The PDK used here is ASAP7 with modified .lib files: the timing, capacitance and power values were changed, while the .lef, .gds and wire RC files are unchanged. All results below are for the modified .lib, and differ from what the original PDK gives.

==> src/rtl/stopwatch_pkg.sv <==
// Shared types and constants for the BCD stopwatch.
// Holds the FSM encoding, digit limits and a BCD step helper.
package stopwatch_pkg;

    typedef enum logic [1:0] {
        IDLE  = 2'd0,
        RUN   = 2'd1,
        PAUSE = 2'd2,
        LAP   = 2'd3
    } state_t;

    localparam logic [3:0] DIG_MAX_UNITS = 4'd9;
    localparam logic [3:0] DIG_MAX_TENS  = 4'd5;

    // Value the chained digit counters take after one tick.
    // Lets the display register load the post-tick count on the tick edge.
    function automatic logic [15:0] bcd_step(input logic [15:0] v);
        logic [3:0] s0;
        logic [3:0] s1;
        logic [3:0] m0;
        logic [3:0] m1;
        {m1, m0, s1, s0} = v;
        if (s0 < DIG_MAX_UNITS) begin
            s0 = s0 + 4'd1;
        end else begin
            s0 = 4'd0;
            if (s1 < DIG_MAX_TENS) begin
                s1 = s1 + 4'd1;
            end else begin
                s1 = 4'd0;
                if (m0 < DIG_MAX_UNITS) begin
                    m0 = m0 + 4'd1;
                end else begin
                    m0 = 4'd0;
                    if (m1 < DIG_MAX_TENS) m1 = m1 + 4'd1;
                    else                   m1 = 4'd0;
                end
            end
        end
        return {m1, m0, s1, s0};
    endfunction

endpackage

==> src/rtl/bcd_digit_counter.sv <==
// One BCD digit wrapping at MAX.
// carry is combinational: high when inc arrives at MAX.
module bcd_digit_counter
    import stopwatch_pkg::*;
#(
    parameter logic [3:0] MAX = DIG_MAX_UNITS
) (
    input  logic       Clk,
    input  logic       Rst,
    input  logic       inc,
    input  logic       clr,
    output logic [3:0] digit,
    output logic       carry
);

    assign carry = inc && (digit == MAX);

    // Digit register: clear wins, otherwise step and wrap at MAX.
    always_ff @(posedge Clk or posedge Rst) begin
        if (Rst) begin
            digit <= 4'd0;
        end else if (clr) begin
            digit <= 4'd0;
        end else if (inc) begin
            digit <= (digit == MAX) ? 4'd0 : digit + 4'd1;
        end
    end

endmodule

==> src/rtl/stopwatch_bcd.sv <==
// MM:SS BCD stopwatch with lap freeze and display scan clock.
// FSM, prescaler, scan divider and lap register live here.
module stopwatch_bcd
    import stopwatch_pkg::*;
#(
    parameter int SEC_DIV  = 50000000,
    parameter int SCAN_DIV = 50000
) (
    input  logic        Clk,
    input  logic        Rst,
    input  logic        Key_StartStop,
    input  logic        Key_Clear,
    input  logic        Key_Lap,
    output logic [15:0] All,
    output logic        Clk1,
    output logic        Running,
    output logic        Lap_Active,
    output logic        Wrap
);

    localparam int PW = $clog2(SEC_DIV);
    localparam int SW = $clog2(SCAN_DIV);
    localparam logic [PW-1:0] PRESC_LAST = PW'(SEC_DIV - 1);
    localparam logic [SW-1:0] SCAN_LAST  = SW'(SCAN_DIV / 2 - 1);

    state_t        state;
    state_t        next_state;
    logic          do_clear;
    logic          capture;
    logic          counting;
    logic          tick;
    logic [PW-1:0] presc;
    logic [SW-1:0] scan;
    logic [15:0]   live;
    logic [15:0]   live_next;
    logic [15:0]   lap_reg;
    logic [15:0]   lap_next;
    logic [3:0]    s0;
    logic [3:0]    s1;
    logic [3:0]    m0;
    logic [3:0]    m1;
    logic          c0;
    logic          c1;
    logic          c2;
    logic          c3;

    assign counting = (state == RUN) || (state == LAP);
    assign tick     = counting && (presc == PRESC_LAST);
    assign live     = {m1, m0, s1, s0};

    // Next-state decode; keys not valid in a state drop out of priority.
    always_comb begin
        next_state = state;
        do_clear   = 1'b0;
        capture    = 1'b0;
        unique case (state)
            IDLE: begin
                if (Key_StartStop) next_state = RUN;
            end
            RUN: begin
                if (Key_StartStop) begin
                    next_state = PAUSE;
                end else if (Key_Lap) begin
                    next_state = LAP;
                    capture    = 1'b1;
                end
            end
            LAP: begin
                if (Key_StartStop)  next_state = PAUSE;
                else if (Key_Lap)   next_state = RUN;
            end
            PAUSE: begin
                if (Key_Clear) begin
                    next_state = IDLE;
                    do_clear   = 1'b1;
                end else if (Key_StartStop) begin
                    next_state = RUN;
                end
            end
            default: next_state = IDLE;
        endcase
    end

    // State register.
    always_ff @(posedge Clk or posedge Rst) begin
        if (Rst) state <= IDLE;
        else     state <= next_state;
    end

    // Seconds prescaler: counts while running, holds in pause, zero in idle.
    always_ff @(posedge Clk or posedge Rst) begin
        if (Rst) begin
            presc <= '0;
        end else if (do_clear || state == IDLE) begin
            presc <= '0;
        end else if (tick) begin
            presc <= '0;
        end else if (counting) begin
            presc <= presc + 1'b1;
        end
    end

    bcd_digit_counter #(.MAX(DIG_MAX_UNITS)) u_s0 (
        .Clk(Clk), .Rst(Rst), .inc(tick), .clr(do_clear),
        .digit(s0), .carry(c0)
    );
    bcd_digit_counter #(.MAX(DIG_MAX_TENS)) u_s1 (
        .Clk(Clk), .Rst(Rst), .inc(c0), .clr(do_clear),
        .digit(s1), .carry(c1)
    );
    bcd_digit_counter #(.MAX(DIG_MAX_UNITS)) u_m0 (
        .Clk(Clk), .Rst(Rst), .inc(c1), .clr(do_clear),
        .digit(m0), .carry(c2)
    );
    bcd_digit_counter #(.MAX(DIG_MAX_TENS)) u_m1 (
        .Clk(Clk), .Rst(Rst), .inc(c2), .clr(do_clear),
        .digit(m1), .carry(c3)
    );

    assign live_next = do_clear ? 16'h0000 :
                       tick     ? bcd_step(live) : live;
    assign lap_next  = capture ? live_next : lap_reg;

    // Lap register grabs the post-edge count when entering LAP.
    always_ff @(posedge Clk or posedge Rst) begin
        if (Rst)          lap_reg <= 16'h0000;
        else if (capture) lap_reg <= live_next;
    end

    // Display register loads what the digits will hold after this edge.
    always_ff @(posedge Clk or posedge Rst) begin
        if (Rst) begin
            All <= 16'h0000;
        end else if (next_state == LAP) begin
            All <= lap_next;
        end else begin
            All <= live_next;
        end
    end

    // Rollover pulse follows the carry out of the top digit.
    always_ff @(posedge Clk or posedge Rst) begin
        if (Rst) Wrap <= 1'b0;
        else     Wrap <= c3;
    end

    // Free-running scan divider toggling Clk1 every SCAN_DIV/2 cycles.
    always_ff @(posedge Clk or posedge Rst) begin
        if (Rst) begin
            scan <= '0;
            Clk1 <= 1'b0;
        end else if (scan == SCAN_LAST) begin
            scan <= '0;
            Clk1 <= ~Clk1;
        end else begin
            scan <= scan + 1'b1;
        end
    end

    assign Running    = counting;
    assign Lap_Active = (state == LAP);

endmodule

==> config.mk <==
export PLATFORM = asap7
export DESIGN_NAME = stopwatch_bcd
export DESIGN_NICKNAME = d
export VERILOG_FILES = /design/src/rtl/stopwatch_pkg.sv /design/src/rtl/bcd_digit_counter.sv /design/src/rtl/stopwatch_bcd.sv
export SDC_FILE = /design/constraint.sdc
export NUM_CORES = 1
export LEC_CHECK = 0
export BUFFER_PORTS_ARGS = -buffer_cell BUFx2_ASAP7_75t_R
export CORE_UTILIZATION = 39
export CORNER = TC
export CTS_CLUSTER_DIAMETER = 8
export DETAILED_ROUTE_END_ITERATION = 8
export PLACE_DENSITY = 0.61
export SLEW_MARGIN = 20
export SYNTH_ARGS = -nofsm -noshare
export SYNTH_HDL_FRONTEND = slang
export SYNTH_HIERARCHICAL = 1
export SYNTH_MINIMUM_KEEP_SIZE = 0
export SYNTH_SLANG_ARGS = --single-unit
export TC_NLDM_LIB_FILES = /design/modified/asap7sc7p5t_AO_RVT_TT_nldm_211120.lib /design/modified/asap7sc7p5t_INVBUF_RVT_TT_nldm_220122.lib /design/modified/asap7sc7p5t_OA_RVT_TT_nldm_211120.lib /design/modified/asap7sc7p5t_SIMPLE_RVT_TT_nldm_211120.lib /design/modified/asap7sc7p5t_SEQ_RVT_TT_nldm_220123.lib
==> constraint.sdc <==
# times in ps, capacitances in fF
create_clock -name Clk -period 725 [get_ports Clk]
set_input_delay 72.5 -clock Clk [delete_from_list [all_inputs] [get_ports Clk]]
set_output_delay 72.5 -clock Clk [all_outputs]
set_load 0.5 [all_outputs]
==> asap7_excerpts/config.mk <==
# Some lines of asap7/config.mk
# The design's config.mk overrides what is set with ?=.
export DONT_USE_CELLS          = *x1p*_ASAP7* *xp*_ASAP7*
export DONT_USE_CELLS          += SDF* ICG*
export PLACE_DENSITY ?= 0.60
export MIN_ROUTING_LAYER       ?= M2
export MIN_CLK_ROUTING_LAYER   ?= M4
export MAX_ROUTING_LAYER       ?= M7
==> asap7_excerpts/tech.lef <==
# Some lines of asap7/lef/asap7_tech_1x_201209.lef
LAYER M2
  TYPE ROUTING ;
  DIRECTION HORIZONTAL ;
  WIDTH 0.018 ;
  PITCH 0.045 0.036 ;
END M2
LAYER M3
  TYPE ROUTING ;
  DIRECTION VERTICAL ;
  PITCH 0.036 ;
  WIDTH 0.018 ;
END M3
LAYER M4
  TYPE ROUTING ;
  DIRECTION HORIZONTAL ;
  PITCH 0.048 ;
  WIDTH 0.024 ;
END M4
LAYER M5
  TYPE ROUTING ;
  DIRECTION VERTICAL ;
  PITCH 0.048 ;
  WIDTH 0.024 ;
END M5
LAYER M6
  TYPE ROUTING ;
  DIRECTION HORIZONTAL ;
  PITCH 0.064 ;
  WIDTH 0.032 ;
END M6
LAYER M7
  TYPE ROUTING ;
  DIRECTION VERTICAL ;
  PITCH 0.064 ;
  WIDTH 0.032 ;
  TYPE ROUTING ;
  DIRECTION VERTICAL ;
END M7
# Some lines of asap7/lef/asap7sc7p5t_28_R_1x_220121a.lef
SITE asap7sc7p5t
  CLASS CORE ;
  SIZE 0.054 BY 0.270 ;
END asap7sc7p5t
==> asap7_excerpts/setRC.tcl <==
# Some lines of asap7/setRC.tcl
# kohm/um and fF/um, for estimates until the routed wires are extracted.
set_layer_rc -layer M2 -resistance 4.62311E-02 -capacitance 1.84542E-01
set_layer_rc -layer M3 -resistance 3.63251E-02 -capacitance 1.53955E-01
set_layer_rc -layer M4 -resistance 2.03083E-02 -capacitance 1.89434E-01
set_layer_rc -layer M5 -resistance 1.93005E-02 -capacitance 1.71593E-01
set_layer_rc -layer M6 -resistance 1.18619E-02 -capacitance 1.76146E-01
set_layer_rc -layer M7 -resistance 1.25311E-02 -capacitance 1.47030E-01
set_wire_rc -signal -resistance 3.23151E-02 -capacitance 1.73323E-01
set_wire_rc -clock -resistance 5.13971E-02 -capacitance 1.44549E-01
==> asap7_excerpts/modified/cells.lib <==
/* modified .lib (not the original values) */
/* An excerpt, not the whole library; the values are the modified ones that the flow read. Cells:
   for some kinds of gate, the type with the most instances after synthesis of run 1. It also covers
   part of the worst setup path after layout of run 1. Some of that path's arcs have their delay
   table, with only the index points near the path's slews and loads. Of an arc's conditions, only
   those that set its delay on the path are kept. Further tables are examples, with their first few
   index points only. All files have the units and conditions of the first. Everything else is left
   out. */
/* /design/modified/asap7sc7p5t_AO_RVT_TT_nldm_211120.lib (modified) */
library (asap7sc7p5t_AO_RVT_TT_nldm_211120) {
  delay_model : table_lookup;
  capacitive_load_unit (1,ff);
  leakage_power_unit : "1pW";
  time_unit : "1ps";
  voltage_unit : "1V";
  input_threshold_pct_fall : 50;
  input_threshold_pct_rise : 50;
  nom_voltage : 0.7;
  output_threshold_pct_fall : 50;
  output_threshold_pct_rise : 50;
  slew_lower_threshold_pct_fall : 10;
  slew_lower_threshold_pct_rise : 10;
  slew_upper_threshold_pct_fall : 90;
  slew_upper_threshold_pct_rise : 90;
  lu_table_template (delay_template_7x7_x1) {
    variable_1 : input_net_transition;
    variable_2 : total_output_net_capacitance;
  }
  cell (AO21x1_ASAP7_75t_R) {
    area : 0.08748;
    leakage_power () {
      value : 88.5731;
    }
    pin (Y) {
      direction : output;
      function : "(A1 * A2) + (B)";
      timing () {
        related_pin : "A1";
        timing_sense : positive_unate;
        timing_type : combinational;
        cell_rise (delay_template_7x7_x1) {
          index_1 ("5, 10");
          index_2 ("0.72, 1.44, 2.88");
          values ( \
            "15.6505, 18.7223, 24.3041", \
            "16.6904, 19.7607, 25.3374" \
          );
        }
      }
    }
    pin (A1) {
      direction : input;
      capacitance : 0.695031;
    }
    pin (A2) {
      direction : input;
      capacitance : 0.712525;
    }
    pin (B) {
      direction : input;
      capacitance : 0.713421;
    }
  }
}
/* /design/modified/asap7sc7p5t_INVBUF_RVT_TT_nldm_220122.lib (modified) */
library (asap7sc7p5t_INVBUF_RVT_TT_nldm_211120) {
  lu_table_template (delay_template_7x7_x1) {
    variable_1 : input_net_transition;
    variable_2 : total_output_net_capacitance;
  }
  power_lut_template (power_template_7x7_x1) {
    variable_1 : input_transition_time;
    variable_2 : total_output_net_capacitance;
  }
  cell (BUFx2_ASAP7_75t_R) {
    area : 0.0729;
    leakage_power () {
      value : 148.704;
    }
    pin (Y) {
      direction : output;
      function : "A";
      timing () {
        related_pin : "A";
        timing_sense : positive_unate;
        timing_type : combinational;
        cell_rise (delay_template_7x7_x1) {
          index_1 ("5, 10");
          index_2 ("1.44, 2.88");
          values ( \
            "11.4832, 13.7314", \
            "12.6886, 14.8896" \
          );
        }
      }
    }
    pin (A) {
      direction : input;
      capacitance : 0.726619;
    }
  }
  cell (INVx1_ASAP7_75t_R) {
    area : 0.04374;
    leakage_power () {
      value : 40.927;
    }
    pin (Y) {
      direction : output;
      function : "!A";
      timing () {
        related_pin : "A";
        timing_sense : negative_unate;
        timing_type : combinational;
        cell_rise (delay_template_7x7_x1) {
          index_1 ("80, 160, 320");
          index_2 ("11.52, 23.04");
          values ( \
            "52.2286, 82.4301", \
            "71.087, 103.185", \
            "98.346, 140.738" \
          );
        }
      }
      internal_power () {
        related_pin : "A";
        rise_power (power_template_7x7_x1) {
          index_1 ("5, 10");
          index_2 ("0.72, 1.44, 2.88");
          values ( \
            "0.0923978, 0.0948153, 0.0964486", \
            "0.0883401, 0.0906209, 0.0913193" \
          );
        }
      }
    }
    pin (A) {
      direction : input;
      capacitance : 0.737714;
    }
  }
  cell (INVx2_ASAP7_75t_R) {
    area : 0.05832;
    pin (Y) {
      direction : output;
      function : "!A";
      timing () {
        related_pin : "A";
        timing_sense : negative_unate;
        timing_type : combinational;
        cell_fall (delay_template_7x7_x1) {
          index_1 ("20, 40, 80, 160");
          index_2 ("1.44, 2.88");
          values ( \
            "6.42871, 8.69486", \
            "8.44187, 11.574", \
            "11.0144, 15.3471", \
            "14.1992, 20.192" \
          );
        }
      }
    }
    pin (A) {
      direction : input;
      capacitance : 1.41944;
    }
  }
}
/* /design/modified/asap7sc7p5t_OA_RVT_TT_nldm_211120.lib (modified) */
library (asap7sc7p5t_OA_RVT_TT_nldm_211120) {
  lu_table_template (delay_template_7x7_x1) {
    variable_1 : input_net_transition;
    variable_2 : total_output_net_capacitance;
  }
  cell (OAI21x1_ASAP7_75t_R) {
    area : 0.11664;
    leakage_power () {
      value : 81.2493;
    }
    pin (Y) {
      direction : output;
      function : "(!A1 * !A2) + (!B)";
      timing () {
        related_pin : "B";
        timing_sense : negative_unate;
        timing_type : combinational;
        when : "(!A1 * A2)";
        cell_rise (delay_template_7x7_x1) {
          index_1 ("20, 40");
          index_2 ("0.72, 1.44, 2.88");
          values ( \
            "6.94168, 8.47078, 10.9629", \
            "9.23406, 11.4125, 14.845" \
          );
        }
      }
    }
    pin (A1) {
      direction : input;
      capacitance : 1.12352;
    }
    pin (A2) {
      direction : input;
      capacitance : 0.962022;
    }
    pin (B) {
      direction : input;
      capacitance : 1.2632;
    }
  }
}
/* /design/modified/asap7sc7p5t_SIMPLE_RVT_TT_nldm_211120.lib (modified) */
library (asap7sc7p5t_SIMPLE_RVT_TT_nldm_211120) {
  lu_table_template (delay_template_7x7_x1) {
    variable_1 : input_net_transition;
    variable_2 : total_output_net_capacitance;
  }
  power_lut_template (power_template_7x7_x1) {
    variable_1 : input_transition_time;
    variable_2 : total_output_net_capacitance;
  }
  cell (AND3x1_ASAP7_75t_R) {
    area : 0.08748;
    leakage_power () {
      value : 115.874;
    }
    pin (Y) {
      direction : output;
      function : "(A * B * C)";
      timing () {
        related_pin : "C";
        timing_sense : positive_unate;
        timing_type : combinational;
        cell_rise (delay_template_7x7_x1) {
          index_1 ("10, 20, 40");
          index_2 ("1.44, 2.88, 5.76");
          values ( \
            "26.0648, 32.0737, 43.061", \
            "27.6845, 33.6788, 44.6603", \
            "30.4685, 36.5528, 47.5874" \
          );
        }
      }
    }
    pin (A) {
      direction : input;
      capacitance : 0.725399;
    }
    pin (B) {
      direction : input;
      capacitance : 0.680208;
    }
    pin (C) {
      direction : input;
      capacitance : 0.679317;
    }
  }
  cell (AND5x1_ASAP7_75t_R) {
    area : 0.11664;
    pin (Y) {
      direction : output;
      function : "(A * B * C * D * E)";
      timing () {
        related_pin : "D";
        timing_sense : positive_unate;
        timing_type : combinational;
        cell_rise (delay_template_7x7_x1) {
          index_1 ("20, 40, 80, 160, 320");
          index_2 ("5.76, 11.52");
          values ( \
            "58.6297, 80.523", \
            "61.4916, 83.3822", \
            "66.1118, 88.1354", \
            "72.9863, 95.1297", \
            "82.4268, 104.867" \
          );
        }
      }
    }
    pin (A) {
      direction : input;
      capacitance : 0.634008;
    }
    pin (B) {
      direction : input;
      capacitance : 0.575224;
    }
    pin (C) {
      direction : input;
      capacitance : 0.574083;
    }
    pin (D) {
      direction : input;
      capacitance : 0.575853;
    }
    pin (E) {
      direction : input;
      capacitance : 0.62118;
    }
  }
  cell (NAND2x1_ASAP7_75t_R) {
    area : 0.08748;
    leakage_power () {
      value : 75.7255;
    }
    pin (Y) {
      direction : output;
      function : "(!A) + (!B)";
      timing () {
        related_pin : "A";
        timing_sense : negative_unate;
        timing_type : combinational;
        cell_rise (delay_template_7x7_x1) {
          index_1 ("5, 10");
          index_2 ("0.72, 1.44");
          values ( \
            "6.84889, 8.80526", \
            "7.98105, 10.0016" \
          );
        }
      }
    }
    pin (A) {
      direction : input;
      capacitance : 1.04959;
    }
    pin (B) {
      direction : input;
      capacitance : 1.04975;
    }
  }
  cell (NOR2x1_ASAP7_75t_R) {
    area : 0.08748;
    leakage_power () {
      value : 58.2646;
    }
    pin (Y) {
      direction : output;
      function : "(!A * !B)";
      timing () {
        related_pin : "A";
        timing_sense : negative_unate;
        timing_type : combinational;
        cell_rise (delay_template_7x7_x1) {
          index_1 ("5, 10, 20");
          index_2 ("0.72, 1.44, 2.88");
          values ( \
            "7.12204, 9.27502, 13.5164", \
            "8.27587, 10.4459, 14.7093", \
            "10.1078, 12.5224, 16.8088" \
          );
        }
      }
      internal_power () {
        related_pin : "B";
        rise_power (power_template_7x7_x1) {
          index_1 ("5, 10");
          index_2 ("0.72, 1.44");
          values ( \
            "0.250889, 0.255806", \
            "0.242935, 0.250501" \
          );
        }
      }
    }
    pin (A) {
      direction : input;
      capacitance : 1.39189;
    }
    pin (B) {
      direction : input;
      capacitance : 1.41388;
    }
  }
  cell (OR3x1_ASAP7_75t_R) {
    area : 0.08748;
    leakage_power () {
      value : 69.1505;
    }
    pin (Y) {
      direction : output;
      function : "(A) + (B) + (C)";
    }
    pin (A) {
      direction : input;
      capacitance : 0.544188;
    }
    pin (B) {
      direction : input;
      capacitance : 0.508817;
    }
    pin (C) {
      direction : input;
      capacitance : 0.50908;
    }
  }
  cell (OR5x1_ASAP7_75t_R) {
    area : 0.11664;
    pin (Y) {
      direction : output;
      function : "(A) + (B) + (C) + (D) + (E)";
      timing () {
        related_pin : "E";
        timing_sense : positive_unate;
        timing_type : combinational;
        cell_fall (delay_template_7x7_x1) {
          index_1 ("5, 10, 20");
          index_2 ("0.72, 1.44");
          values ( \
            "48.1539, 52.9849", \
            "49.3219, 54.1141", \
            "51.3197, 56.1174" \
          );
        }
      }
    }
    pin (A) {
      direction : input;
      capacitance : 0.475328;
    }
    pin (B) {
      direction : input;
      capacitance : 0.432094;
    }
    pin (C) {
      direction : input;
      capacitance : 0.430566;
    }
    pin (D) {
      direction : input;
      capacitance : 0.431145;
    }
    pin (E) {
      direction : input;
      capacitance : 0.465468;
    }
  }
  cell (TIEHIx1_ASAP7_75t_R) {
    area : 0.04374;
    leakage_power () {
      value : 0.94698;
    }
    pin (H) {
      direction : output;
      function : "1";
    }
  }
  cell (XNOR2x2_ASAP7_75t_R) {
    area : 0.16038;
    leakage_power () {
      value : 132.461;
    }
    pin (Y) {
      direction : output;
      function : "(A * B) + (!A * !B)";
      timing () {
        related_pin : "A";
        timing_sense : positive_unate;
        timing_type : combinational;
        when : "B";
        cell_rise (delay_template_7x7_x1) {
          index_1 ("5, 10, 20");
          index_2 ("1.44, 2.88");
          values ( \
            "18.769, 21.9366", \
            "19.7586, 22.9258", \
            "21.6855, 24.8422" \
          );
        }
      }
    }
    pin (A) {
      direction : input;
      capacitance : 0.953202;
    }
    pin (B) {
      direction : input;
      capacitance : 0.921541;
    }
  }
}
/* /design/modified/asap7sc7p5t_SEQ_RVT_TT_nldm_220123.lib (modified) */
library (asap7sc7p5t_SEQ_RVT_TT_nldm_220123) {
  lu_table_template (delay_template_7x7) {
    variable_1 : input_net_transition;
    variable_2 : total_output_net_capacitance;
  }
  power_lut_template (passive_power_template_7x1) {
    variable_1 : input_transition_time;
  }
  cell (DFFASRHQNx1_ASAP7_75t_R) {
    area : 0.37908;
    leakage_power () {
      value : 279.898;
    }
    pin (QN) {
      direction : output;
      function : "IQN";
      timing () {
        related_pin : "CLK";
        timing_sense : non_unate;
        timing_type : rising_edge;
        cell_fall (delay_template_7x7) {
          index_1 ("10, 20, 40");
          index_2 ("11.52, 23.04");
          values ( \
            "90.4748, 124.207", \
            "93.4023, 127.136", \
            "98.35, 132.057" \
          );
        }
      }
    }
    pin (CLK) {
      direction : input;
      capacitance : 0.648059;
      internal_power () {
        when : "(!D * !RESETN * !SETN * !QN)";
        rise_power (passive_power_template_7x1) {
          index_1 ("5, 10, 20");
          values ( \
            "0.18424, 0.182235, 0.178867" \
          );
        }
      }
    }
    pin (D) {
      direction : input;
      capacitance : 0.786351;
    }
    pin (RESETN) {
      direction : input;
      capacitance : 1.03571;
    }
    pin (SETN) {
      direction : input;
      capacitance : 1.51123;
    }
    ff (IQN,IQNN) {
      clear : "!SETN";
      clocked_on : "CLK";
      next_state : "!D";
      preset : "!RESETN";
    }
  }
}
(results with the modified .lib)
Yosys cells after proc, flatten, opt, wreduce, memory -nomap -nowiden
Index checks and enable logic that the tools add are counted.
{"block": "word_totals", "register_bits": 94, "inputBits": 5, "output_inout_bits": 20, "word_cells": 87}
{"block": "op_classes", "n_lt_le_gt_ge": 4, "n_mux": 42, "eq_ne": 10, "add_sub_neg": 6, "reduce_logical": 13, "bitwise_logic": 1}
{"operator": "$mux W4", "count": 22}
{"operator": "$mux W16", "count": 5}
{"operator": "$mux W26", "count": 3}
{"operator": "$add A26 B1 Y26 const B", "count": 1}
{"operator": "$eq A26 B26 Y1 const B", "count": 1}
{"operator": "$add A16 B1 Y16 const B", "count": 1}
{"operator": "$add A4 B1 Y4 const B", "count": 4}
{"operator": "$eq A16 B15 Y1 const B", "count": 1}
{"operator": "$mux W2", "count": 6}
{"operator": "$eq A4 B3 Y1 const B", "count": 2}
{"operator": "$eq A4 B4 Y1 const B", "count": 2}
{"operator": "$lt A4 B3 Y1 const B", "count": 2}
{"operator": "$lt A4 B4 Y1 const B", "count": 2}
{"operator": "$pmux W2 S4", "count": 1}
{"operator": "$reduce_bool A2 Y1", "count": 4}
{"operator": "$eq A2 B2 Y1 const B", "count": 3}
{"operator": "$logic_and A1 B1 Y1", "count": 5}
{"operator": "$mux W1", "count": 5}
{"operator": "$reduce_bool A3 Y1", "count": 1}
{"operator": "$eq A2 B1 Y1 const B", "count": 1}
{"operator": "$logic_not A2 Y1", "count": 1}
{"operator": "$logic_or A1 B1 Y1", "count": 2}
{"operator": "$not A1 Y1", "count": 1}

Logic depth before layout (Yosys ltp)
Gate-level depths: netlist of run 1.
{"block": "depth", "depth_word": 9, "ltp_mapped": 13, "ltp_nobuf": 12}

Cells and area by module
The synthesis of run 1 kept the hierarchy.
{"module": "stopwatch_bcd", "seq_area_each_um2": 29.568, "area_each_um2": 66.018, "n_inst": 1, "cells_per_inst": 456}
{"module": "bcd_digit_counter at u_m1 ...", "seq_area_each_um2": 1.516, "area_each_um2": 3.645, "n_inst": 2, "cells_per_inst": 28}
{"module": "bcd_digit_counter at u_m0 ...", "seq_area_each_um2": 1.516, "area_each_um2": 3.543, "n_inst": 2, "cells_per_inst": 28}

Least setup slack after synthesis of run 1
No wires, ideal clock.
{"block": "synth_path", "kind": "flip-flop to flip-flop", "startpoint": "register presc[0]", "endpoint": "register u_m1.digit[2]", "path_stages_with_launch": 13, "setup_ps": 17.0, "t_required_ps": 708.0, "path_slack_ps": 256.2, "t_arrival_ps": 451.7, "n_path_buf": 1, "period_less_slack_ps": 468.8, "cell_sequence": "DFFASRHQNx1 OR4x1 BUFx3 NOR2x1 AND3x1 AND2x4 AND4x1 AND5x1 AND2x4 AND4x1 INVx2 OR5x1 OAI21x1"}
{"block": "synth_between", "elab_chain_len": 6}
{"element": "start, declared", "line": "stopwatch_bcd.sv:32", "rtl": "logic [PW-1:0] presc;"}
{"element": "start signal, assigned", "line": "stopwatch_bcd.sv:99", "rtl": "presc <= presc + 1'b1;"}
{"element": "$eq A26 B26 Y1", "line": "stopwatch_bcd.sv:48", "rtl": "assign tick = counting && (presc == PRESC_LAST);"}
{"element": "$logic_and A1 B1 Y1", "line": "stopwatch_bcd.sv:48"}
{"element": "net tick", "line": "stopwatch_bcd.sv:31", "rtl": "logic tick;"}
{"element": "$logic_and A1 B1 Y1", "line": "bcd_digit_counter.sv:16", "rtl": "assign carry = inc && (digit == MAX);"}
{"element": "net c0", "line": "stopwatch_bcd.sv:42", "rtl": "logic c0;"}
{"element": "$logic_and A1 B1 Y1", "line": "bcd_digit_counter.sv:16"}
{"element": "net c1", "line": "stopwatch_bcd.sv:43", "rtl": "logic c1;"}
{"element": "$logic_and A1 B1 Y1", "line": "bcd_digit_counter.sv:16"}
{"element": "net c2", "line": "stopwatch_bcd.sv:44", "rtl": "logic c2;"}
{"element": "$reduce_bool A2 Y1 (no line)"}
{"element": "end signal, assigned", "line": "bcd_digit_counter.sv:25", "rtl": "digit <= (digit == MAX) ? 4'd0 : digit + 4'd1;"}
{"element": "end, declared", "line": "bcd_digit_counter.sv:12", "rtl": "output logic [3:0] digit,"}
The timed path passes the listed nets, and every way through them passes these cells.
A chain may end at the register's enable or synchronous reset.

Final worst setup path of run 1
{"block": "layout_path", "startpoint": "register state[0]", "endpoint": "register u_m1.digit[2]"}
{"block": "layout_between", "elab_chain_len": 7, "word_cells_on_any_way": 11, "classes_between": "eq/ne (3); mux (2); reduce/logical (6)"}
{"element": "start, declared", "line": "stopwatch_bcd.sv:26", "rtl": "state_t state;"}
{"element": "start signal, assigned", "line": "stopwatch_bcd.sv:87", "rtl": "else state <= next_state;"}
{"element": "$eq A2 B1 Y1 or $eq A2 B2 Y1 (tied branches)", "line": "stopwatch_bcd.sv:47", "rtl": "assign counting = (state == RUN) || (state == LAP);"}
{"element": "$logic_or A1 B1 Y1 (*)", "line": "stopwatch_bcd.sv:47"}
{"element": "$logic_and A1 B1 Y1 (*)", "line": "stopwatch_bcd.sv:48"}
{"element": "net tick", "line": "stopwatch_bcd.sv:31"}
{"element": "$logic_and A1 B1 Y1 (*)", "line": "bcd_digit_counter.sv:16"}
{"element": "net c0", "line": "stopwatch_bcd.sv:42"}
{"element": "$logic_and A1 B1 Y1 (*)", "line": "bcd_digit_counter.sv:16"}
{"element": "net c1", "line": "stopwatch_bcd.sv:43"}
{"element": "$logic_and A1 B1 Y1 (*)", "line": "bcd_digit_counter.sv:16"}
{"element": "net c2", "line": "stopwatch_bcd.sv:44"}
{"element": "$reduce_bool A2 Y1 (no line) (*)"}
The timed path passes the listed nets; every way through them passes the cells marked *.

Cells and area after synthesis of run 1, for the excerpt's cell types
{"cell_type": "DFFASRHQNx1", "count": 94, "area_um2": 35.634}
{"cell_type": "INVx1", "count": 80, "area_um2": 3.499}
{"cell_type": "NOR2x1", "count": 39, "area_um2": 3.412}
{"cell_type": "AO21x1", "count": 35, "area_um2": 3.062}
{"cell_type": "AND3x1", "count": 32, "area_um2": 2.799}
{"cell_type": "OAI21x1", "count": 23, "area_um2": 2.683}
{"cell_type": "OR3x1", "count": 23, "area_um2": 2.012}
{"cell_type": "NAND2x1", "count": 21, "area_um2": 1.837}
{"cell_type": "BUFx2", "count": 16, "area_um2": 1.166}
{"cell_type": "AND5x1", "count": 15, "area_um2": 1.750}
{"cell_type": "XNOR2x2", "count": 13, "area_um2": 2.085}
{"cell_type": "OR5x1", "count": 13, "area_um2": 1.516}
{"cell_type": "INVx2", "count": 8, "area_um2": 0.467}
{"cell_type": "TIEHIx1", "count": 5, "area_um2": 0.219}
{"cell_type": "types not in the excerpt (25)", "count": 151, "area_um2": 18.254}
{"cell_type": "total", "count": 568, "area_um2": 80.394}

Worst setup path after layout of run 1, arc by arc
With extracted wires. A load is pins plus wire; the timer also models wire resistance, so a delay can differ from the table's value at that load.
{"block": "layout_path_start", "kind": "flip-flop to flip-flop", "launch_clk_at_ps": 47.6}
{"cell_type": "DFFASRHQNx1", "arc": "CLK -> QN", "edge_in_out": "rise -> fall", "wire_delay_in_ps": 0.0, "input_transition_ps": 24.4, "fanout": 13, "load_fF": 13.14, "arc_delay_ps": 98.0, "out_arrival_ps": 145.7}
{"cell_type": "INVx1", "arc": "A -> Y", "edge_in_out": "fall -> rise", "wire_delay_in_ps": 1.2, "input_transition_ps": 94.7, "fanout": 20, "load_fF": 16.20, "arc_delay_ps": 67.4, "out_arrival_ps": 214.3}
{"cell_type": "AND5x1", "arc": "D -> Y", "edge_in_out": "rise -> rise", "wire_delay_in_ps": 1.4, "input_transition_ps": 106.9, "fanout": 4, "load_fF": 2.85, "arc_delay_ps": 57.2, "out_arrival_ps": 272.9}
{"cell_type": "AND3x1", "arc": "C -> Y", "edge_in_out": "rise -> rise", "wire_delay_in_ps": 0.2, "input_transition_ps": 33.2, "fanout": 3, "load_fF": 3.21, "arc_delay_ps": 36.7, "out_arrival_ps": 309.8}
{"cell_type": "AND2x4", "arc": "B -> Y", "edge_in_out": "rise -> rise", "wire_delay_in_ps": 0.3, "input_transition_ps": 32.6, "fanout": 5, "load_fF": 4.85, "arc_delay_ps": 26.7, "out_arrival_ps": 336.9}
{"cell_type": "AND4x1", "arc": "D -> Y", "edge_in_out": "rise -> rise", "wire_delay_in_ps": 0.4, "input_transition_ps": 15.7, "fanout": 6, "load_fF": 5.14, "arc_delay_ps": 48.2, "out_arrival_ps": 385.5}
{"cell_type": "AND5x1", "arc": "D -> Y", "edge_in_out": "rise -> rise", "wire_delay_in_ps": 0.6, "input_transition_ps": 51.0, "fanout": 3, "load_fF": 3.05, "arc_delay_ps": 52.4, "out_arrival_ps": 438.4}
{"cell_type": "AND2x4", "arc": "B -> Y", "edge_in_out": "rise -> rise", "wire_delay_in_ps": 0.3, "input_transition_ps": 34.4, "fanout": 5, "load_fF": 4.94, "arc_delay_ps": 27.1, "out_arrival_ps": 465.8}
{"cell_type": "AND4x1", "arc": "D -> Y", "edge_in_out": "rise -> rise", "wire_delay_in_ps": 0.8, "input_transition_ps": 16.2, "fanout": 6, "load_fF": 5.20, "arc_delay_ps": 48.6, "out_arrival_ps": 515.1}
{"cell_type": "INVx2", "arc": "A -> Y", "edge_in_out": "rise -> fall", "wire_delay_in_ps": 0.5, "input_transition_ps": 51.3, "fanout": 3, "load_fF": 1.99, "arc_delay_ps": 10.4, "out_arrival_ps": 526.0}
{"cell_type": "OR5x1", "arc": "E -> Y", "edge_in_out": "fall -> fall", "wire_delay_in_ps": 0.2, "input_transition_ps": 12.2, "fanout": 1, "load_fF": 1.38, "arc_delay_ps": 54.1, "out_arrival_ps": 580.3}
{"cell_type": "OAI21x1", "arc": "B -> Y", "edge_in_out": "fall -> rise", "wire_delay_in_ps": 0.2, "input_transition_ps": 23.5, "fanout": 1, "load_fF": 0.89, "arc_delay_ps": 7.7, "out_arrival_ps": 588.1}
{"block": "layout_capture", "t_arrival_ps": 588.2, "t_required_ps": 757.2, "path_slack_ps": 169.0}

(results with the modified .lib)
==> metrics.md, run 1 <==
| Metric | Value |
|---|---|
| Worst Path Required | 757 ps |
| Actual slew at the worst max-slew pin | 166 ps |
| Worst Path Arrival | 588 ps |
| Post-CTS Repair Setup Buffers | 0 |
| Period utilization | 76.7% |
| Leakage | 54.3 nW |
| HPWL Detailed | 1.07 mm |
| Number of buffers added on ports | 24 |
| Post-route minimum period | 556 ps |
| Final setup margin | 169 ps |
| CTS tree | done |
| # nets final | 680 |
| Sequential share of the synthesized area | 44.3% |
| Vias | 5428 |
| Biggest register | presc |
| Top_reg_cell synth | DFFASRHQNx1 |
| Finish-stage setup viols | 0 |
| Clock Latency Late Sink | 48 ps |
| Status | finished clean |
| VDD IR max | 0.868 mV |
| Final setup TNS | 0 ps |
| RSZ-0062 raised after global routing | false |
| H-tree depth | 3 |
| Mean post-synth cell area | 0.142 µm² |
| N_diodes | 0 |
| Dominant cells by area after synthesis | DFFASRHQNx1, INVx1, NOR2x1, AO21x1, AND3x1 |
| Vias in the first global route | 4909 |
| Core Rows | 52 |
| Grt total ovfl | 0 |
| FILL cells | 1022 |
| Worst slack at placement | 177 ps |
| DR DRC count | 0 |
| Ys async rst share | 100% |
| Worst-path cell chain | INVx1, AND5x1, AND3x1, AND2x4, AND4x1, AND5x1, AND2x4, AND4x1, INVx2, OR5x1, OAI21x1 |
| Dpl cells | 768 |
| CP max stage delay | 98 ps |
| Cells after Synth | 568 |
| Clock tree root driver cell | BUFx4 |
| Final wirelength | 1.45 mm |
| Most frequent cells in the layout | DFFASRHQNx1, TIEHIx1, INVx1 |
| Post-route ant nets | 0 |
| Crit path kind | reg2reg |
| Seq. cell area | 35.6 µm² |
| Max clock buf depth | 2 |
| DR WL/cell | 1.85 µm |
| Crit path launch type | flop |
| CP top delay family | simple AND/OR/NAND/NOR gates |
| First-pass GRT wire length | 2.40 mm |
| Area grow syn2layout | 11.6% |
| Post-layout util | 44.7% |
| Die ar. | 268 µm² |
| Reg2Reg Depth | 11 |
| Clock buffer count from CTS | 9 |
| Count of different cell masters after synthesis | 39 |
| Slowest-stage cell, CP | DFFASRHQNx1 |
| Core Area | 201 µm² |
| DRT Pass-1 Iters | 4 |
| Clock transition at path regs | 24 ps |
| Worst path buffer plus inverter count | 2 |
| Die X | 16.4 µm |
| Crit path max fanout | 20 |
| Vias per inst | 6.93 |
| Final-report hold violation count | 0 |
| Post-synth top area share | 44.3% |
| 1st-iter DRT viols | 144 |
| Share of cells above drive strength 1 | 22.5% |
| Max-Cap Viols | 0 |
| Area of the multi-input gates | 38.7 µm² |
| Synth Register Bits | 94 |
| Count of pins over their slew limit | 0 |
| Largest net degree at the start of global routing | 42 |
| Clock Skew | 4.62 ps |
| GP Congestion | 0.548 |
| Max reg flops | 26 |
| IO Pins | 25 |
| WP depth | 11 |
| Endpoint class of the critical path | flop |
| Mapped cell area | 80.4 µm² |
| Leading area contributor after synthesis | DFFASRHQNx1 |
| Starting Density | 40.0% |
| Worst hold slack | 28.1 ps |
| Fmax achieved | 1800 MHz |
| Worst rel slew slack | 48.0% |
| Power density cells | 2740 mW/mm² |
| Cts hold-fix bufs | 0 |
| Non-Filler Instances | 783 |
| Post-cts sizing count | 0 |
| Synth Warn # | 36 |
| Die Y | 16.4 µm |
| Total GRT Usage | 6.83% |
| Worst Hold Class | in2async |
| Clock Sinks | 94 |
[cell type report]
type,count,area share (%)
Multi-Input combinational cell,357,43.1
Sequential cell,94,39.7
Inverter,92,4.79
Tie cell,94,4.58
Tap cell,104,3.38
Timing Repair Buffer,27,2.24
Clock inverter,6,1.17
Clock buffer,9,1.02
[cells in the mapped netlist (all sizes together), types with 4 or more instances]
cell	n
OAI21	23
AND4	12
AND5	15
OR5	13
AO32	5
NAND2	21
OR3	24
AO22	10
AND2	22
OA211	10
OAI22	4
AND3	32
AO21	38
INV	92
XOR2	9
OR4	21
BUF	20
NOR2	39
OA21	12
OR2	12
TIEHI	5
DFFASRHQN	94
AOI21	4
XNOR2	13
OA31	5
AO31	8
[power breakdown]
group          internal [mW]  switching (mW)
combinational         0.0165          0.0443
sequential            0.0711          0.0145
clock                 0.0273          0.0726
[through the flow]
stage	power [mW]	cell area [µm²]
4_1_cts	0.248	89.7
3_5_place_dp	0.148	87.8
6_report	0.246	89.7
2_1_floorplan	0.142	84.3
3_3_place_gp	0.147	87.8
5_1_grt	0.258	89.7
[metal layers]
metal  vias to the layer above  routed length, µm  track usage [%]
M7                           -                  0                0
M5                           0                 32             2.01
M6                           0                  0                0
M1                        2092                  -                -
M4                          26                 96             1.54
M2                        3073                597             16.4
M3                         237                726             13.5
[worst reg2reg max path: stages (launching register included)]
cell,delay (ps)
DFFASRHQNx1,98
INVx1,69
AND5x1,59
AND3x1,37
AND2x4,27
AND4x1,49
AND5x1,53
AND2x4,27
AND4x1,49
INVx2,11
OR5x1,54
OAI21x1,8
[logic make-up after synthesis]
logic type | after synthesis | synth area share (%)
buffers and inverters | 112 | 7.29
other | 5 | 0.272
DFF | 94 | 44.3
and+or+nand+nor | 213 | 25.2
AOI/OAI and AO/OA | 122 | 18.5
xor gates and xnor gates | 22 | 4.39
[final timing paths]
kind | to | slack [ps] | from
hold / removal | u_s0/digit[2] | 28 | Rst
hold reg to reg | All[6] | 49 | lap_reg[6]
min in group Clk | All[6] | 49 | lap_reg[6]
max in group asynchronous | presc[9] | 541 | Rst
setup reg to reg | u_m1/digit[2] | 169 | state[0]
setup / recovery | u_m1/digit[2] | 169 | state[0]
(Power assumes the default switching activity.)
==> inputs of run 2 (changes only) <==
Clock period 725 ps to 570 ps, I/O delays scaled along.
(results with the modified .lib)
==> run 2 against run 1 <==
Effect of this change: combinational power grew 41%; maximum frequency grew 9.6%; largest cell class unchanged; critical path depth grew 1; register-to-register slack lost 110 ps.
==> metrics.md, run 2 (synthesis results as in run 1) <==
| Metric | Value |
|---|---|
| Post-cts sizing count | 0 (unchanged) |
| Crit path launch type | flop (unchanged) |
| Final wirelength | 1.48 mm (was 1.45 mm) |
| Final setup margin | 62.6 ps (was 169 ps) |
| Max reg flops | 26 (unchanged) |
| Finish-stage setup viols | 0 (unchanged) |
| Area of the multi-input gates | 38.7 µm² (unchanged) |
| Status | finished clean (unchanged) |
| Post-route ant nets | 0 (unchanged) |
| Worst slack at placement | 71.1 ps (was 177 ps) |
| Seq. cell area | 35.6 µm² (unchanged) |
| Crit path kind | reg2reg (unchanged) |
| HPWL Detailed | 1.07 mm (about the same) |
| Number of buffers added on ports | 24 (unchanged) |
| Endpoint class of the critical path | flop (unchanged) |
| Biggest register | presc (unchanged) |
| Worst Path Required | 602 ps (was 757 ps) |
| Final standard cell area without fillers | 91.3 µm² (was 89.7 µm²) |
| Non-Filler Instances | 790 (was 783) |
| End of the critical path | u_m1/digit[2] (unchanged) |
| H-tree depth | 3 (unchanged) |
| Worst Hold Class | in2async (unchanged) |
| Worst r2r src | presc[21] (was state[0]) |
| Clock buffer count from CTS | 9 (unchanged) |
| Leakage | 58.1 nW (was 54.3 nW) |
| Core Area | 201 µm² (unchanged) |
| Largest net degree at the start of global routing | 63 (was 42) |
| Power density cells | 4010 mW/mm² (was 2740 mW/mm²) |
| Critical path origin | presc[21] (was state[0]) |
| Clock Latency Late Sink | 47 ps (was 48 ps) |
| Clock transition at path regs | 23 ps (was 24 ps) |
| Clock tree root driver cell | BUFx4 (unchanged) |
| FILL cells | 1018 (was 1022) |
| Post-CTS Repair Setup Buffers | 0 (unchanged) |
| CTS tree | done (unchanged) |
| Post-route minimum period | 507 ps (was 556 ps) |
| Reg2Reg Depth | 12 (was 11) |
| Vias | 5486 (was 5428) |
| Max-Cap Viols | 0 (unchanged) |
| Actual slew at the worst max-slew pin | 194 ps (was 166 ps) |
| Vias in the first global route | 4976 (was 4909) |
| N_diodes | 0 (unchanged) |
| DR DRC count | 0 (unchanged) |
| Starting Density | 40.0% (unchanged) |
| R2r setup slk | 63 ps (was 169 ps) |
| IO Pins | 25 (unchanged) |
| Dpl cells | 772 (was 768) |
| # nets final | 686 (was 680) |
| DRT Pass-1 Iters | 3 (was 4) |
| Count of pins over their slew limit | 0 (unchanged) |
| Total GRT Usage | 6.91% (was 6.83%) |
| Top sig layer | M5 (unchanged) |
| 1st-iter DRT viols | 132 (was 144) |
| Reg-to-reg endpoint | u_m1/digit[2] (unchanged) |
| First-pass GRT wire length | 2.42 mm (was 2.40 mm) |
| Max clock buf depth | 2 (unchanged) |
| Crit path max fanout | 7 (was 20) |
| Area grow syn2layout | 13.6% (was 11.6%) |
| Post-layout util | 45.5% (was 44.7%) |
| Die Y | 16.4 µm (unchanged) |
| Cell Area, Placed | 88.1 µm² (was 87.8 µm²) |
| Share of cells above drive strength 1 | 23.3% (was 22.5%) |
| Final setup TNS | 0 ps (unchanged) |
| Worst Path Arrival | 539 ps (was 588 ps) |
| Die ar. | 268 µm² (unchanged) |
| Most frequent cells in the layout | DFFASRHQNx1, TIEHIx1, INVx1 (unchanged) |
| Wire length on M2 | 615 µm (was 597 µm) |
| Overall power | 0.367 mW (was 0.246 mW) |
| M4 WL | 92 µm (was 96 µm) |
| Final-report hold violation count | 0 (unchanged) |
| Grt total ovfl | 0 (unchanged) |
| Clock Sinks | 94 (unchanged) |
| Clock Skew | 4.58 ps (was 4.62 ps) |
| GP Congestion | 0.538 (was 0.548) |
| VDD IR max | 1.38 mV (was 0.868 mV) |
| Core Rows | 52 (unchanged) |
| Period utilization | 89.0% (was 76.7%) |
| Vias per inst | 6.94 (was 6.93) |
| Worst hold slack | 11.5 ps (was 28.1 ps) |
| Worst rel slew slack | 39.3% (was 48.0%) |
| Fmax achieved | 1970 MHz (was 1800 MHz) |
| RSZ-0062 raised after global routing | false (unchanged) |
| M3 wire len | 739 µm (was 726 µm) |
| Cts hold-fix bufs | 0 (unchanged) |
| Die X | 16.4 µm (unchanged) |
| DR WL/cell | 1.87 µm (was 1.85 µm) |
[run 2: cell count changes in the layout (fill, tap and decap cells not counted)]
cell	previous run	this run
CKINVDCx5p33	2	0
BUFx16f	0	2
BUFx2	24	26
BUFx24	0	3
INVx6	2	1
INVx3	2	3
BUFx3	3	7
INVx4	4	2
[run 2: power by group]
part | switching, mW | leakage, nW | internal, mW
Combinational | 0.0617 | 41.1 | 0.0241
Sequential | 0.0145 | 13.1 | 0.0904
Clock | 0.0887 | 3.85 | 0.0871
[run 2: layout make-up]
class | instances | share of cell area (%)
multi-input combinational | 357 | 42.4
sequential | 94 | 39.0
inverter | 92 | 4.71
tie | 94 | 4.50
tap | 104 | 3.32
timing repair buffer | 33 | 3.29
clock buffer | 14 | 2.60
clock inverter | 2 | 0.208
[run 2: worst min-delay path by stage]
stage,cells past startpoint,from,to,slack [ps]
2_1_floorplan,1,Rst,u_m0/digit[0],46
3_3_place_gp,1,lap_reg[13],All[13],49
3_5_place_dp,1,lap_reg[13],All[13],50
4_1_cts,2,Rst,u_s1/digit[0],11
5_1_grt,2,Rst,u_m0/digit[0],10
6_report,2,Rst,u_s1/digit[0],11
[run 2: metal layers]
layer	vias to the layer above	GRT usage [%]
M1	2105	-
M6	0	0
M2	3125	17.0
M4	23	1.24
M7	-	0
M3	233	13.7
M5	0	1.98
[run 2: worst max-delay path: stages, from the launching register on]
cell and delay (ps):
DFFASRHQNx1 68, OR3x1 61, INVx1 19, AND4x1 31
AND3x1 34, AND2x4 27, AND4x1 49, AND5x1 53
AND2x4 27, AND4x1 49, INVx2 10, OR5x1 54
OAI21x1 8
==> inputs of run 3 (changes only) <==
Settings changed: BUFFER_PORTS_ARGS -buffer_cell BUFx2_ASAP7_75t_R to not set, DONT_BUFFER_PORTS set to 1, PLACE_DENSITY 0.61 to 0.6.
(results with the modified .lib)
==> run 3 against run 2 <==
Effect of this change: die area stayed put; maximum frequency is 0.81% lower; global-route usage hardly changed; non-clock buffer count is 26 lower; core utilization is 1.4 points lower; via count is 0.69% lower; largest cell class unchanged.
==> metrics.md, run 3 (synthesis results as in run 1) <==
| Metric | Value |
|---|---|
| Status | finished clean (unchanged) |
| Clock Skew | 4.94 ps (was 4.58 ps) |
| Max clock buf depth | 2 (unchanged) |
| Starting Density | 40.0% (unchanged) |
| Seq. cell area | 35.6 µm² (unchanged) |
| Die Y | 16.4 µm (unchanged) |
| Worst rel slew slack | 36.5% (was 39.3%) |
| Clock Latency Late Sink | 48 ps (was 47 ps) |
| Grt total ovfl | 0 (unchanged) |
| Clk pwr share | 44.1% (was 48.0%) |
| Reg power frac | 31.6% (was 28.6%) |
| N_diodes | 0 (unchanged) |
| Worst-path cell chain | OR4x1, INVx1, AND4x1, AND3x1, AND2x4, AND4x1, AND5x1, AND2x4, AND4x1, INVx2, OR5x1, OAI21x1 (was OR3x1, INVx1, AND4x1, AND3x1, AND2x4, AND4x1, AND5x1, AND2x4, AND4x1, INVx2, OR5x1, OAI21x1) |
| Final standard cell area without fillers | 88.5 µm² (was 91.3 µm²) |
| GRT M2 Usage | 16.4% (was 17.0%) |
| Sw Ratio | 49.1% (was 45.0%) |
| Cell Area, Placed | 86.3 µm² (was 88.1 µm²) |
| Area grow syn2layout | 10.1% (was 13.6%) |
| Vias per inst | 7.13 (was 6.94) |
| VDD IR max | 1.13 mV (was 1.38 mV) |
| Clock transition at path regs | 24 ps (was 23 ps) |
| Final wirelength | 1.49 mm (was 1.48 mm) |
| Period utilization | 89.7% (was 89.0%) |
| Cts hold-fix bufs | 1 (was 0) |
| Post-cts sizing count | 0 (unchanged) |
| Vias | 5448 (was 5486) |
| Count of pins over their slew limit | 0 (unchanged) |
| Finish-stage setup viols | 0 (unchanged) |
| Final setup TNS | 0 ps (unchanged) |
| Post-route ant nets | 0 (unchanged) |
| Clock Sinks | 94 (unchanged) |
| Crit path kind | reg2reg (unchanged) |
| CP top delay family | simple AND/OR/NAND/NOR gates (unchanged) |
| Core Rows | 52 (unchanged) |
| CP max stage delay | 72 ps (was 68 ps) |
| Most used cell, CP | AND4x1 (unchanged) |
| Area of the multi-input gates | 38.7 µm² (unchanged) |
| Die ar. | 268 µm² (unchanged) |
| Max reg flops | 26 (unchanged) |
| 1st-iter DRT viols | 155 (was 132) |
| M3 usage | 13.9% (was 13.7%) |
| Share of cells above drive strength 1 | 20.3% (was 23.3%) |
| Worst path buffer plus inverter count | 2 (unchanged) |
| Max-Cap Viols | 0 (unchanged) |
| Clock tree root driver cell | BUFx4 (unchanged) |
| Core Area | 201 µm² (unchanged) |
| Power density cells | 3750 mW/mm² (was 4010 mW/mm²) |
| Share of total power in combinational logic | 24.3% (was 23.4%) |
| Reg2Reg Depth | 12 (unchanged) |
| Most frequent cells in the layout | DFFASRHQNx1, TIEHIx1, INVx1 (unchanged) |
| Endpoint class of the critical path | flop (unchanged) |
| DR DRC count | 0 (unchanged) |
| Crit path max fanout | 7 (unchanged) |
| Number of buffers added on ports | 0 (was 24) |
| DR WL/cell | 1.95 µm (was 1.87 µm) |
| Fmax achieved | 1950 MHz (was 1970 MHz) |
| CTS tree | done (unchanged) |
| RSZ-0062 raised after global routing | false (unchanged) |
| FILL cells | 982 (was 1018) |
| DRT Pass-1 Iters | 4 (was 3) |
| Worst Hold Class | in2async (unchanged) |
| GP Congestion | 0.547 (was 0.538) |
| Post-CTS Repair Setup Buffers | 0 (unchanged) |
| WP depth | 12 (unchanged) |
| Vias in the first global route | 4951 (was 4976) |
| GR Layer Usage M4 | 1.49% (was 1.24%) |
| Int Pwr | 0.169 mW (was 0.202 mW) |
| Die X | 16.4 µm (unchanged) |
| HPWL Detailed | 1.07 mm (about the same) |
| Actual slew at the worst max-slew pin | 203 ps (was 194 ps) |
| First-pass GRT wire length | 2.42 mm (about the same) |
| Post-route minimum period | 512 ps (was 507 ps) |
| Net Sw Power | 0.163 mW (was 0.165 mW) |
| H-tree depth | 3 (unchanged) |
| Largest net degree at the start of global routing | 45 (was 63) |
| Worst Path Arrival | 543 ps (was 539 ps) |
| Leakage | 52.5 nW (was 58.1 nW) |
| Biggest register | presc (unchanged) |
| Total GRT Usage | 6.90% (was 6.91%) |
| Clock buffer count from CTS | 9 (unchanged) |
| Slowest-stage cell, CP | OR4x1 (was DFFASRHQNx1) |
| Crit path launch type | flop (unchanged) |
| # nets final | 660 (was 686) |
| Most used routing layer | M2 (unchanged) |
| Final-report hold violation count | 0 (unchanged) |
| Worst Path Required | 602 ps (about the same) |
| IO Pins | 25 (unchanged) |
## run 3: worst paths after layout
kind	startpoint	end	slack, ps
worst min-delay path	Rst	u_m0/digit[0]	9
worst min register to register	lap_reg[13]	All[13]	48
max in group asynchronous	Rst	lap_reg[10]	410
worst max-delay path	presc[12]	u_m1/digit[2]	58
worst max register to register	presc[12]	u_m1/digit[2]	58
min in group Clk	Key_StartStop	state[0]	17
## run 3: worst reg2reg max path, delay by kind of cell (launching register included)
kind | cells | stage delay, ps
and+or+nand+nor | 9 | 394
DFF | 1 | 68
buffers and inverters | 2 | 26
AOI/OAI and AO/OA | 1 | 8
## run 3: power groups by stage
stage          Sequential [mW]  Combinational, mW  Clock, mW
6_report                 0.105             0.0809      0.146
5_1_grt                  0.106             0.0857      0.154
4_1_cts                  0.105             0.0811      0.149
3_5_place_dp             0.108             0.0807          0
3_3_place_gp             0.107             0.0798          0
2_1_floorplan            0.107             0.0740          0
## run 3: per-layer routing
metal,wire [µm],vias up
M6,0,0
M5,30,0
M3,747,235
M7,0,-
M2,613,3136
M1,-,2053
M4,96,24
## run 3: cell type report
type | instances | share of cell area [%]
clock buffers | 13 | 1.88
clock inverters | 3 | 0.576
inverters | 92 | 4.86
multi-input cells | 357 | 43.7
flip-flops and latches | 94 | 40.3
well taps | 104 | 3.43
tie cells | 94 | 4.64
repair buffers | 7 | 0.675
## run 3: through the flow
stage | hold slack [ps] | std cells | power, mW | utilization (%) | setup slack (ps)
floorplan | 46.4 | 657 | 0.181 | - | 101
global placement | 47.7 | 747 | 0.187 | 42.9 | 74.1
detailed placement | 48.3 | 747 | 0.188 | 42.9 | 66.6
CTS | 8.23 | 764 | 0.335 | 44.1 | 61.8
global route | 7.11 | 764 | 0.346 | 44.1 | 43.8
finish | 9.32 | 764 | 0.332 | 44.1 | 58.4
